===== src/rtl/gen_stream_arb_mux.sv =====
`default_nettype none
// ============================================================================
// Module   : gen_stream_arb_mux
// Summary  : N-channel valid/ready stream mux with packet locking, fixed-
//            priority or round-robin arbitration and a registered output.
// Revision : 1.0  initial release
// ============================================================================

module gen_stream_arb_mux #(
   parameter int WIDTH    = 8,
   parameter int CHANNELS = 4,
   parameter int ARB_MODE = 0,
   localparam int CW      = (CHANNELS > 1) ? $clog2(CHANNELS) : 1
) (
   input  logic                  clk,
   input  logic                  rst,
   input  logic [CHANNELS*WIDTH-1:0] in_data,
   input  logic [CHANNELS-1:0]   in_valid,
   input  logic [CHANNELS-1:0]   in_last,
   output logic [CHANNELS-1:0]   in_ready,
   output logic [WIDTH-1:0]      out_data,
   output logic                  out_last,
   output logic [CW-1:0]         out_chan,
   output logic                  out_valid,
   input  logic                  out_ready
);

   localparam logic [0:0] c_idle   = 1'b0;
   localparam logic [0:0] c_locked = 1'b1;

   logic [0:0]       r_state;
   logic [0:0]       w_state_nxt;
   logic [CW-1:0]    r_owner;
   logic [CW-1:0]    w_owner_nxt;
   logic [CW-1:0]    w_arb_idx;
   logic             w_arb_found;
   logic [CW-1:0]    w_sel;
   logic             w_grant_any;
   logic             w_sel_last;
   logic             w_load_en;
   logic             w_accept;
   logic [WIDTH-1:0] w_chan_data [CHANNELS];
   logic [WIDTH-1:0] r_out_data;
   logic             r_out_last;
   logic [CW-1:0]    r_out_chan;
   logic             r_out_valid;

   for (genvar gi = 0; gi < CHANNELS; gi++) begin : g_unpack
      assign w_chan_data[gi] = in_data[gi*WIDTH +: WIDTH];
   end

   if (ARB_MODE == 1) begin : g_rr
      logic [CW-1:0] r_rr_ptr;

      // Pointer moves past the channel that just finished a packet.
      always_ff @(posedge clk) begin
         if (rst) begin
            r_rr_ptr <= '0;
         end else if (w_accept && w_sel_last) begin
            r_rr_ptr <= CW'((int'(w_sel) + 1) % CHANNELS);
         end
      end

      always_comb begin
         logic [CW-1:0] w_idx;
         w_idx       = '0;
         w_arb_idx   = '0;
         w_arb_found = 1'b0;
         for (int k = 0; k < CHANNELS; k++) begin
            w_idx = CW'((int'(r_rr_ptr) + k) % CHANNELS);
            if (!w_arb_found && in_valid[w_idx]) begin
               w_arb_idx   = w_idx;
               w_arb_found = 1'b1;
            end
         end
      end
   end else begin : g_fixed
      // Scan downward so the lowest valid index is the last one written.
      always_comb begin
         w_arb_idx   = '0;
         w_arb_found = 1'b0;
         for (int k = CHANNELS - 1; k >= 0; k--) begin
            if (in_valid[CW'(k)]) begin
               w_arb_idx   = CW'(k);
               w_arb_found = 1'b1;
            end
         end
      end
   end

   assign w_load_en   = !r_out_valid || out_ready;
   assign w_sel       = (r_state == c_locked) ? r_owner : w_arb_idx;
   assign w_grant_any = (r_state == c_locked) || w_arb_found;
   assign w_sel_last  = in_last[w_sel];
   assign w_accept    = w_load_en && !rst && w_grant_any && in_valid[w_sel];

   always_ff @(posedge clk) begin
      if (rst) begin
         r_state <= c_idle;
         r_owner <= '0;
      end else begin
         r_state <= w_state_nxt;
         r_owner <= w_owner_nxt;
      end
   end

   always_comb begin
      w_state_nxt = r_state;
      w_owner_nxt = r_owner;
      case (r_state)
         c_idle: begin
            if (w_accept && !w_sel_last) begin
               w_state_nxt = c_locked;
               w_owner_nxt = w_sel;
            end
         end
         c_locked: begin
            if (w_accept && w_sel_last) begin
               w_state_nxt = c_idle;
            end
         end
         default: w_state_nxt = c_idle;
      endcase
   end

   // A locked owner keeps its grant even while it has no valid beat.
   always_comb begin
      in_ready = '0;
      if (w_load_en && !rst && w_grant_any) begin
         in_ready[w_sel] = 1'b1;
      end
   end

   always_ff @(posedge clk) begin
      if (rst) begin
         r_out_valid <= 1'b0;
         r_out_data  <= '0;
         r_out_last  <= 1'b0;
         r_out_chan  <= '0;
      end else if (w_accept) begin
         r_out_valid <= 1'b1;
         r_out_data  <= w_chan_data[w_sel];
         r_out_last  <= w_sel_last;
         r_out_chan  <= w_sel;
      end else if (out_ready) begin
         r_out_valid <= 1'b0;
      end
   end

   assign out_data  = r_out_data;
   assign out_last  = r_out_last;
   assign out_chan  = r_out_chan;
   assign out_valid = r_out_valid;

endmodule

`default_nettype wire


===== config.mk =====
export PLATFORM = ihp-sg13g2
export DESIGN_NAME = gen_stream_arb_mux
export DESIGN_NICKNAME = d
export VERILOG_FILES = /design/src/rtl/gen_stream_arb_mux.sv
export SDC_FILE = /design/constraint.sdc
export NUM_CORES = 1
export LEC_CHECK = 0
export ABC_AREA = 1
export CORE_MARGIN = 25
export CORE_UTILIZATION = 30
export CTS_CLUSTER_DIAMETER = 200
export DETAILED_ROUTE_END_ITERATION = 6
export DONT_BUFFER_PORTS = 1
export PLACE_DENSITY = 0.54
export SYNTH_ARGS = -nofsm -noshare
export SYNTH_HDL_FRONTEND = slang
export SYNTH_SLANG_ARGS = --single-unit

===== constraint.sdc =====
create_clock -name clk -period 1.15 [get_ports clk]
set_input_delay 0.0575 -clock clk [delete_from_list [all_inputs] [get_ports clk]]
set_output_delay 0.0575 -clock clk [all_outputs]
set_load 0.02 [all_outputs]

## Word-level counts from Yosys, hierarchy flattened

Cells that the tools add are included.
Widths: inputs -> output; s select.

- Register bits after elaboration: 15
- Input port bits: 43
- Word-level logic and storage cells: 44

- Multiplexer cells: 20
- Order comparisons: 3
- Reductions and logical operators: 13
- Bitwise logic cells: 2

Operator list:

| cell | count |
|---|---|
| $bmux 8 s2 | 1 |
| $mux 8 | 2 |
| $mux 1 | 11 |
| $logic_and 1x1->1 | 6 |
| $bmux 1 s2 | 2 |
| $mux 4 | 1 |
| $ge 3x3->1 const B | 1 |
| $logic_not 1->1 | 3 |
| $lt 2x3->1 const B | 1 |
| $not 2->3 | 1 |
| $demux 1 s2 | 1 |
| $ge 2x1->1 const B | 1 |
| $logic_or 1x1->1 | 2 |
| $mux 2 | 1 |
| $pmux 1 s2 | 1 |
| $reduce_and 2->1 | 1 |
| $reduce_bool 2->1 | 1 |
| $not 1->1 | 1 |

## Longest topological paths before layout

Gate-level depths: netlist of the first run.

- Depth in word-level cells: 9
- Mapped depth: 13
- Depth with buffers taken out: 12

## Least setup slack after synthesis of the first run

Ideal clock, no wire load.

- Path type: register -> register
- Start: register r_state
- End: register r_owner[0]
- Buffers on the path: 1
- Setup slack: 6 ps
- Period minus slack after synthesis: 1144 ps
- Arrival time: 1024 ps
- Setup time: 120 ps
- Stages on the path, launching flop included: 14
- Cells stage by stage: dfrbpq_1 -> nand2_2 -> nor2_2 -> inv_4 -> nor2b_2 -> nor2_1 -> nand2_2 -> nor2b_2 -> nor2b_2 -> buf_8 -> nand3_1 -> nand2_1 -> nand2_1 -> nor2b_1

- Longest elaborated chain between the ends: 6
- Elaborated cells on any way between the ends: 12

Ends and longest elaborated chain:

| item | RTL line | RTL |
|---|---|---|
| from (decl) | 31 | `logic [0:0] r_state;` |
| from (signal assigned) | 99 | `r_state <= c_idle;` |
| from (signal assigned) | 102 | `r_state <= w_state_nxt;` |
| $mux 2 | 92 | `assign w_sel = (r_state == c_locked) ? r_owner : w_arb_idx;` |
| $bmux 1 s2 (on tied branches) | 95, 94 |  |
| $mux 1 (on tied branches) | 95, 94 |  |
| $logic_and 1x1->1 / $logic_not 1->1 (equally long branches) | 95, 112 |  |
| $logic_and 1x1->1 | 112 | `if (w_accept && !w_sel_last) begin` |
| $reduce_and 2->1 (no line) | - |  |
| to (signal assigned) | 103 | `r_owner <= w_owner_nxt;` |
| to (decl) | 33 | `logic [CW-1:0] r_owner;` |

Parallel ways exist; a longest one is shown, timed or not. The select of a mux whose other input is x is not followed.
A chain may end at the register's enable or synchronous reset.

## Final worst setup path of the first run

- Start: register r_state
- End: register r_out_data[6], in the netlist out_data[6]

- Longest elaborated chain between the ends: 5
- Elaborated cells on any way between the ends: 10

Ends and longest elaborated chain:

| item | RTL line | RTL |
|---|---|---|
| $mux 2 | 92 |  |
| $not 2->3 (not written as such) | 142 | `r_out_data <= w_chan_data[w_sel];` |
| $bmux 8 s2 | 142 |  |
| $mux 8 (not written as such) (2 in series) | 142 |  |
| to (signal assigned) | 142 |  |
| to (decl) | 43 | `logic [WIDTH-1:0] r_out_data;` |

Parallel ways exist; a longest one is shown, timed or not. The select of a mux whose other input is x is not followed.

==> results of run 1 <==
-- cell usage after synthesis (3+ instances only) --
cell type / number
inv_1: 12
nor4_1: 4
o21ai_1: 11
nand2_1: 15
dfrbpq_1: 15
nor2b_2: 3
a22oi_1: 6
nor2_1: 8
a21oi_1: 15
nor2b_1: 20
nand3_1: 3
nor3_1: 3
-- repair_timing --
action | 4_1_cts | 5_1_grt
pin swaps | 5 | 5
resized for setup | 12 | 13
setup buffers | 3 | 4
hold buffers | 1 | 0
hold endpoints to repair | 2 | 0
setup endpoints to repair | 17 | 19
-- layout make-up --
cell class	instances	area [um^2]
fillers	365	3260
multi-input cells	96	936
flip-flops and latches	15	738
repair buffers	25	250
tie cells	15	109
inverters	13	79.8
clock buffers	5	72.6
clock inverters	1	5.44
-- report_power, final --
group	internal [mW]	switching, mW
clock	0.162	0.135
combinational	0.0728	0.0812
sequential	0.752	0.0363
-- per-layer routing --
| metal | up-vias | wire length, um | global-route usage |
|---|---|---|---|
| Metal4 | 0 | 168 | 0 |
| Metal3 | 27 | 2350 | 0.0741 |
| Metal1 | 509 | - | - |
| Metal5 | - | 0 | 0 |
| Metal2 | 450 | 2630 | 0.106 |
-- worst min-delay path by stage --
stage	from	endpoint	slack, ns	cells after the start
finish	in_data[8]	out_data[0]	0.03	2
global route	out_ready	out_valid	0.02	3
CTS	out_ready	out_valid	0.02	3
detailed placement	rst	r_state	0.12	1
global placement	rst	r_state	0.11	1
floorplan	rst	out_valid	0.11	1
-- flip-flops by register name, summed over array words and instances, names as in the netlist --
signal     cells
out_data       8
r_owner        2
out_last       1
out_valid      1
out_chan       2
r_state        1
-- stage by stage --
| stage | worst slack (ns) | area [um^2] |
|---|---|---|
| after global placement | -0.0465 | 1940 |
| after CTS | -0.0158 | 2100 |
| after detailed placement | -0.0785 | 1940 |
| final | -0.0587 | 2190 |
| after global routing | -0.159 | 2190 |
| after floorplan | 0.00588 | 1860 |
-- kinds of logic after synthesis --
| group | count (synthesis) | synth area share |
|---|---|---|
| AO/OA/AOI/OAI | 32 | 0.171 |
| buffers and inverters | 17 | 0.0806 |
| AND/OR/NAND/NOR | 64 | 0.325 |
| flip-flops | 15 | 0.418 |
| other | 1 | 0.00413 |
==> results.sh, run 1 <==
export IMPL_status="finished, violations left"
export IMPL_violations="negative setup slack"
export IMPL_insertion_delay_ns=0.19
export IMPL_synth_seq_area_share=0.418
export IMPL_crit_required_ns=1.21
export IMPL_hold_worst_slack_ns=0.0251
export IMPL_num_antenna_cells=0
export IMPL_r2r_end="out_data[6]"
export IMPL_worst_ep_arrival_time_ns=1.27
export IMPL_syn_area_per_cell_um2=13.6
export IMPL_reg2reg_depth=11
export IMPL_yosysTopAreaCellShare=0.418
export IMPL_totalWireLength_um=5150
export IMPL_netlist_area_um2=1760
export IMPL_post_route_util=0.402
export IMPL_synth_largest_area_cell="dfrbpq_1"
export IMPL_synth_cells=129
export IMPL_root_buffer="buf_4"
export IMPL_drtIter0Drc=43
export IMPL_synth_area_top_cells="dfrbpq_1 42%, nor2b_1 10%, a21oi_1 7.7%"
export IMPL_crit_buf_inv=3
export IMPL_fp_dieH_um=127
export IMPL_dr_total_vias=986
export IMPL_crit_fanout=8
export IMPL_syn_to_final_growth_pct=24.8
export IMPL_overflow=0
export IMPL_layout_drive_gt1_share=0.235
export IMPL_r2r_start="r_state"
export IMPL_antenna_found_initial=0
export IMPL_die_area_um2=16000
export IMPL_fin_worst_skew_ns=0.00786
export IMPL_grt_max_degree=9
export IMPL_critPathSlowestCell="dfrbpq_2"
export IMPL_layout_commonest_cell="nor2b_1"
export IMPL_fin_crit_ns=1.21
export IMPL_min_period_over_period=1.05
export IMPL_path_class="reg -> reg"
export IMPL_clock_path_buffers=2
export IMPL_num_tap_cells=0
export IMPL_fin_nets=214
export IMPL_r2r_slack_ns=-0.06
export IMPL_end_kind="flip-flop"
export IMPL_drv_cap=0
export IMPL_track_usage=0.0442
export IMPL_crit_chain="nand2_2 -> buf_1 -> nor3_2 -> nor2_2 -> nand2_2 -> nor2b_2 -> nor2b_2 -> buf_2 -> buf_8 -> o21ai_1 -> a21oi_1"
export IMPL_crit_path_end="out_data[6]"
export IMPL_drtPass1Iterations=4
export IMPL_stdcell_count=170
export IMPL_yosysUniqueCellTypes=21
export IMPL_cts_sinks=15
export IMPL_crit_path_start="r_state"
export IMPL_yosys_most_used_dff="dfrbpq_1"
export IMPL_power_leakage_nw=210
export IMPL_fmax_mhz=827
export IMPL_cp_start_kind="flip-flop"
export IMPL_cts_buffers=5
export IMPL_cts_clk_slew_worst_paths_ns=0.04
export IMPL_ys_seq_elements=15
export IMPL_die_x_um=127
export IMPL_grt_pass1_vias=987
export IMPL_h_tree_depth=2
export IMPL_rsz0062_at_grt="yes"
export IMPL_crit_family="simple AND/OR/NAND/NOR gates"
export IMPL_route_detailed_drc=0
export IMPL_initial_core_util=0.322
export IMPL_yosysWarnings=1
export IMPL_worst_slew_pin_slew_ns=0.181
export IMPL_ir_worst_vdd_mv=3.39
export IMPL_critPathMaxStageDelay_ns=0.21
export IMPL_layout_common_cells="20 x nor2b_1, 15 x tiehi, 15 x buf_1, 14 x a21oi_1, 13 x dfrbpq_1"
export IMPL_tritoncts="built"
export IMPL_ant_nets=0
export IMPL_wl_per_cell_um=30.3
export IMPL_hold_class="in -> reg"
export IMPL_via_per_inst=5.80
export IMPL_rows=19
export IMPL_io_buffer_count=0
export IMPL_power_per_cell_area_nw_per_um2=565
export IMPL_total_power_mw=1.24
export IMPL_totalNegativeSetupSlack_ns=-0.360
export IMPL_hpwl_um=4350
export IMPL_io_pins=59
export IMPL_timing_final_ws_setup_ns=-0.0587
export IMPL_crit_cells=11
export IMPL_grt_pass1_wl_um=7310
export IMPL_dp_cells=156
export IMPL_drv_fanout=0
export IMPL_routabilityCongestion=0.589
export IMPL_setup_viol_count_final=10
export IMPL_timing_slew_headroom=0.928
export IMPL_timing_final_hold_violations=0
export IMPL_final_max_slew_violation_count=0
export IMPL_coreArea_um2=5450
(Power assumes the default switching activity.)
==> inputs of run 2 (changes only) <==
--- a/config.mk
+++ b/config.mk
@@ -6,12 +6,13 @@
 export NUM_CORES = 1
 export LEC_CHECK = 0
 export ABC_AREA = 1
+export CAP_MARGIN = 30
 export CORE_MARGIN = 25
-export CORE_UTILIZATION = 30
+export CORE_UTILIZATION = 35
 export CTS_CLUSTER_DIAMETER = 200
 export DETAILED_ROUTE_END_ITERATION = 6
 export DONT_BUFFER_PORTS = 1
-export PLACE_DENSITY = 0.54
+export PLACE_DENSITY = 0.6
 export SYNTH_ARGS = -nofsm -noshare
 export SYNTH_HDL_FRONTEND = slang
 export SYNTH_SLANG_ARGS = --single-unit
==> results.sh, run 2 (synthesis results as in run 1) <==
export IMPL_insertion_delay_ns=0.18
export IMPL_crit_required_ns=1.09
export IMPL_overflow=0
export IMPL_dr_total_vias=988
export IMPL_hold_worst_slack_ns=0.0213
export IMPL_final_max_slew_violation_count=0
export IMPL_reg2reg_depth=11
export IMPL_grt_pass1_vias=985
export IMPL_hold_class="in -> reg"
export IMPL_drv_cap=0
export IMPL_tritoncts="built"
export IMPL_design_area_um2=2170
export IMPL_io_buffer_count=0
export IMPL_syn_to_final_growth_pct=23.3
export IMPL_totalWireLength_um=5060
export IMPL_io_pins=59
export IMPL_crit_family="buffers and inverters"
export IMPL_clock_path_buffers=2
export IMPL_route_detailed_drc=0
export IMPL_rows=18
export IMPL_worst_ep_arrival_time_ns=1.10
export IMPL_fmax_mhz=864
export IMPL_hold_depth=3
export IMPL_hpwl_um=4240
export IMPL_critPathSlowestCell="dfrbpq_2"
export IMPL_initial_core_util=0.368
export IMPL_timing_slew_headroom=0.900
export IMPL_layout_common_cells="22 x buf_1, 20 x nor2b_1, 15 x a21oi_1, 15 x tiehi"
export IMPL_timing_final_ws_setup_ns=-0.00680
export IMPL_antenna_found_initial=0
export IMPL_largest_reg_flops=8
export IMPL_num_antenna_cells=0
export IMPL_track_usage=0.0490
export IMPL_root_buffer="buf_4"
export IMPL_setup_viol_count_final=2
export IMPL_routabilityCongestion=0.632
export IMPL_grt_max_degree=9
export IMPL_fin_worst_skew_ns=0.00506
export IMPL_dp_cells=160
export IMPL_crit_fanout=5
export IMPL_timing_final_hold_violations=0
export IMPL_min_period_over_period=1.01
export IMPL_power_leakage_nw=168
export IMPL_wl_per_cell_um=28.9
export IMPL_drtPass1Iterations=4
export IMPL_critPathMaxStageDelay_ns=0.21
export IMPL_crit_cells=7
export IMPL_status="finished, violations left"
export IMPL_path_class="reg -> out"
export IMPL_via_per_inst=5.65
export IMPL_worst_slew_pin_slew_ns=0.250
export IMPL_stdcell_count=175
export IMPL_crit_buf_inv=4
export IMPL_ant_nets=0
export IMPL_ir_worst_vdd_mv=7.13
export IMPL_die_x_um=121
export IMPL_seqCellArea_um2=740
export IMPL_fp_dieH_um=121
export IMPL_fin_nets=219
export IMPL_multiInputGateArea_um2=894
export IMPL_drtIter0Drc=56
export IMPL_placed_cell_area_um2=1950
export IMPL_layout_commonest_cell="buf_1"
export IMPL_cts_buffers=5
export IMPL_fill_cells=319
export IMPL_fin_crit_ns=1.16
export IMPL_h_tree_depth=2
export IMPL_layout_drive_gt1_share=0.160
export IMPL_cts_sinks=15
export IMPL_violations="negative setup slack"
export IMPL_crit_chain="nand2_2 -> buf_1 -> nor2_1 -> buf_2 -> inv_1 -> nor2_1 -> buf_2"
export IMPL_cts_clk_slew_worst_paths_ns=0.04
export IMPL_rsz0062_at_grt="yes"
export IMPL_drv_fanout=0
export IMPL_num_tap_cells=0
export IMPL_cp_start_kind="flip-flop"
export IMPL_die_area_um2=14600
export IMPL_power_per_cell_area_nw_per_um2=564
export IMPL_end_kind="output port"
export IMPL_coreArea_um2=4770
export IMPL_grt_pass1_wl_um=7300
-- run 2: area by class of cell --
| cell class | count | area share |
|---|---|---|
| flip-flops and latches | 15 | 0.342 |
| tie cells | 15 | 0.0503 |
| multi-input cells | 96 | 0.413 |
| repair buffers | 30 | 0.124 |
| inverters | 13 | 0.0352 |
| clock inverters | 1 | 0.00251 |
| clock buffers | 5 | 0.0335 |
-- run 2: power by group --
group	total [mW]	internal, mW	switching [mW]
clock	0.289	0.162	0.127
combinational	0.145	0.0670	0.0784
sequential	0.787	0.752	0.0345
total	1.22	0.981	0.240
-- run 2: repair_timing --
action                                  4_1_cts  5_1_grt
endpoints found under the hold margin         2        0
setup buffers                                 4        4
hold buffers                                  1        0
pin swaps                                     2        2
resized for setup                             8        6
endpoints found under the setup margin       17       18
-- run 2: per-layer routing --
layer / wire length [um] / GRT usage
Metal5: 10 / 0
Metal2: 2590 / 0.126
Metal4: 190 / 0.00197
Metal3: 2270 / 0.0744
-- run 2: final timing paths --
path                    from           to  slack (ns)
hold / removal     out_ready    out_valid        0.02
hold reg to reg   r_owner[1]   r_owner[1]        0.30
setup / recovery     r_state  in_ready[2]      -0.007
setup reg to reg     r_state  out_data[1]           0
-- run 2: tightest hold or removal path: cells and delay by family --
kind,cells,cell delay (ns)
AO/OA/AOI/OAI,1,0.06
buffers and inverters,1,0.03
AND/OR/NAND/NOR,1,0.03
-- run 2: per-stage QoR --
| stage | power (mW) | util | setup TNS (ns) | setup slack, ns |
|---|---|---|---|---|
| after floorplan | 0.890 | - | 0 | 0.00588 |
| after global placement | 0.914 | 0.409 | -0.0697 | -0.0202 |
| after detailed placement | 0.918 | 0.409 | -0.584 | -0.0751 |
| after CTS | 1.22 | 0.441 | -0.00445 | -0.00445 |
| after global routing | 1.28 | 0.454 | -1.32 | -0.101 |
| final | 1.22 | 0.454 | -0.0110 | -0.00680 |
==> inputs of run 3 (changes only) <==
--- a/config.mk
+++ b/config.mk
@@ -12,6 +12,7 @@
 export CTS_CLUSTER_DIAMETER = 200
 export DETAILED_ROUTE_END_ITERATION = 6
 export DONT_BUFFER_PORTS = 1
+export HOLD_SLACK_MARGIN = 0.15
 export PLACE_DENSITY = 0.6
 export SYNTH_ARGS = -nofsm -noshare
 export SYNTH_HDL_FRONTEND = slang
==> results.sh, run 3 (synthesis results as in run 1) <==
export IMPL_status="finished, violations left"
export IMPL_violations="negative setup slack"
export IMPL_initial_core_util=0.368
export IMPL_layout_commonest_cell="dlygate4sd3_1"
export IMPL_r2r_slack_ns=-0.03
export IMPL_rows=18
export IMPL_cts_sinks=15
export IMPL_totalWireLength_um=6070
export IMPL_fmax_mhz=845
export IMPL_grt_max_degree=9
export IMPL_groute_layer_metal2_usage=0.167
export IMPL_track_usage=0.0594
export IMPL_wl_per_cell_um=28.8
export IMPL_io_pins=59
export IMPL_grt_pass1_vias=1152
export IMPL_cts_buffers=5
export IMPL_dr_total_vias=1172
export IMPL_num_tap_cells=0
export IMPL_min_period_over_period=1.03
export IMPL_dp_worst_setup_slack_ns=-0.0751
export IMPL_drtIter0Drc=65
export IMPL_ant_nets=0
export IMPL_setup_viol_count_final=11
export IMPL_routabilityCongestion=0.632
export IMPL_fin_crit_ns=1.18
export IMPL_drtPass1Iterations=4
export IMPL_crit_fanout=8
export IMPL_worst_slew_pin_slew_ns=0.220
export IMPL_totalNegativeSetupSlack_ns=-0.147
export IMPL_die_x_um=121
export IMPL_power_leakage_nw=146
export IMPL_metal3_usage=0.0779
export IMPL_hold_class="in -> reg"
export IMPL_power_per_cell_area_nw_per_um2=469
export IMPL_path_class="reg -> reg"
export IMPL_stdcell_count=211
export IMPL_die_area_um2=14600
export IMPL_num_antenna_cells=0
export IMPL_syn_to_final_growth_pct=58.5
export IMPL_worst_ep_arrival_time_ns=1.24
export IMPL_coreArea_um2=4770
export IMPL_fin_nets=255
export IMPL_root_buffer="buf_4"
export IMPL_crit_required_ns=1.20
export IMPL_io_buffer_count=0
export IMPL_final_max_slew_violation_count=0
export IMPL_clock_path_buffers=2
export IMPL_ir_worst_vdd_mv=3.86
export IMPL_layout_drive_gt1_share=0.161
export IMPL_insertion_delay_ns=0.18
export IMPL_cp_start_kind="flip-flop"
export IMPL_route_detailed_drc=0
export IMPL_overflow=0
export IMPL_timing_final_ws_setup_ns=-0.0328
export IMPL_drv_fanout=0
export IMPL_h_tree_depth=2
export IMPL_fin_worst_skew_ns=0.00512
export IMPL_grt_busiest_layer="Metal2"
export IMPL_drv_cap=0
export IMPL_antenna_found_initial=0
export IMPL_hpwl_um=4240
export IMPL_dp_cells=160
export IMPL_timing_final_hold_violations=0
export IMPL_grt_pass1_wl_um=8910
export IMPL_cts_clk_slew_worst_paths_ns=0.04
export IMPL_layout_common_cells="38 x dlygate4sd3_1, 20 x nor2b_1, 20 x buf_1, 15 x a21oi_1, 15 x tiehi"
export IMPL_end_kind="flip-flop"
export IMPL_rsz0062_at_grt="yes"
export IMPL_metal4_usage=0.00427
export IMPL_timing_slew_headroom=0.912
export IMPL_largest_reg_flops=8
export IMPL_fp_dieH_um=121
export IMPL_via_per_inst=5.55
export IMPL_tritoncts="built"
-- run 3: cell count changes in the layout (fill, tap and decap cells not counted), sizes merged --
| cell | previous run | this run |
|---|---|---|
| dlygate4sd3 | 1 | 38 |
| buf | 34 | 33 |
-- run 3: path summary, 6_finish.rpt --
check,start,to,cells after the start
worst max register to register,r_state,out_data[1],11
worst min-delay path,in_last[3],r_state,5
worst min register to register,r_owner[1],r_owner[1],1
worst max-delay path,r_state,out_data[1],11
-- run 3: timing repair --
item,4_1_cts,5_1_grt
cloned,0,0
hold buffers,38,0
endpoints found under the setup margin,17,19
setup buffers,4,3
pin swaps,2,2
hold endpoints to repair,11,0
gates resized for setup,8,12
-- run 3: area by class of cell --
type,count,area [um^2]
Fill cell,269,1980
Multi-Input combinational cell,96,913
Timing Repair Buffer,66,867
Sequential cell,15,740
Tie cell,15,109
Inverter,13,76.2
Clock buffer,5,72.6
Clock inverter,1,5.44
-- run 3: metal layers --
metal	wire length (um)	part of all wire
Metal4	310	0.051
Metal5	0	0
Metal2	3420	0.56
Metal3	2340	0.39
-- run 3: metrics by stage --
| step | util | hold slack, ns | area, um^2 | power [mW] |
|---|---|---|---|---|
| final | 0.584 | 0.141 | 2780 | 1.31 |
| after global routing | 0.584 | 0.153 | 2780 | 1.37 |
| after CTS | 0.567 | 0.155 | 2710 | 1.30 |
| after detailed placement | 0.409 | 0.113 | 1950 | 0.918 |
| after global placement | 0.409 | 0.113 | 1950 | 0.914 |
| after floorplan | - | 0.110 | 1860 | 0.890 |
-- run 3: power breakdown --
| group | internal [mW] | switching (mW) | total, mW |
|---|---|---|---|
| Combinational | 0.136 | 0.0930 | 0.229 |
| Sequential | 0.752 | 0.0354 | 0.788 |
| Clock | 0.162 | 0.128 | 0.290 |
-- run 3: critical path: stages (launching register included) --
cell      delay [ns]
dfrbpq_2        0.21
nand2_2         0.09
buf_2           0.11
nor3_2          0.07
nor2_1          0.06
nand2_2         0.04
nor2b_2         0.03
nor2b_2         0.10
buf_2           0.12
buf_8           0.08
o21ai_1         0.06
a21oi_1         0.08
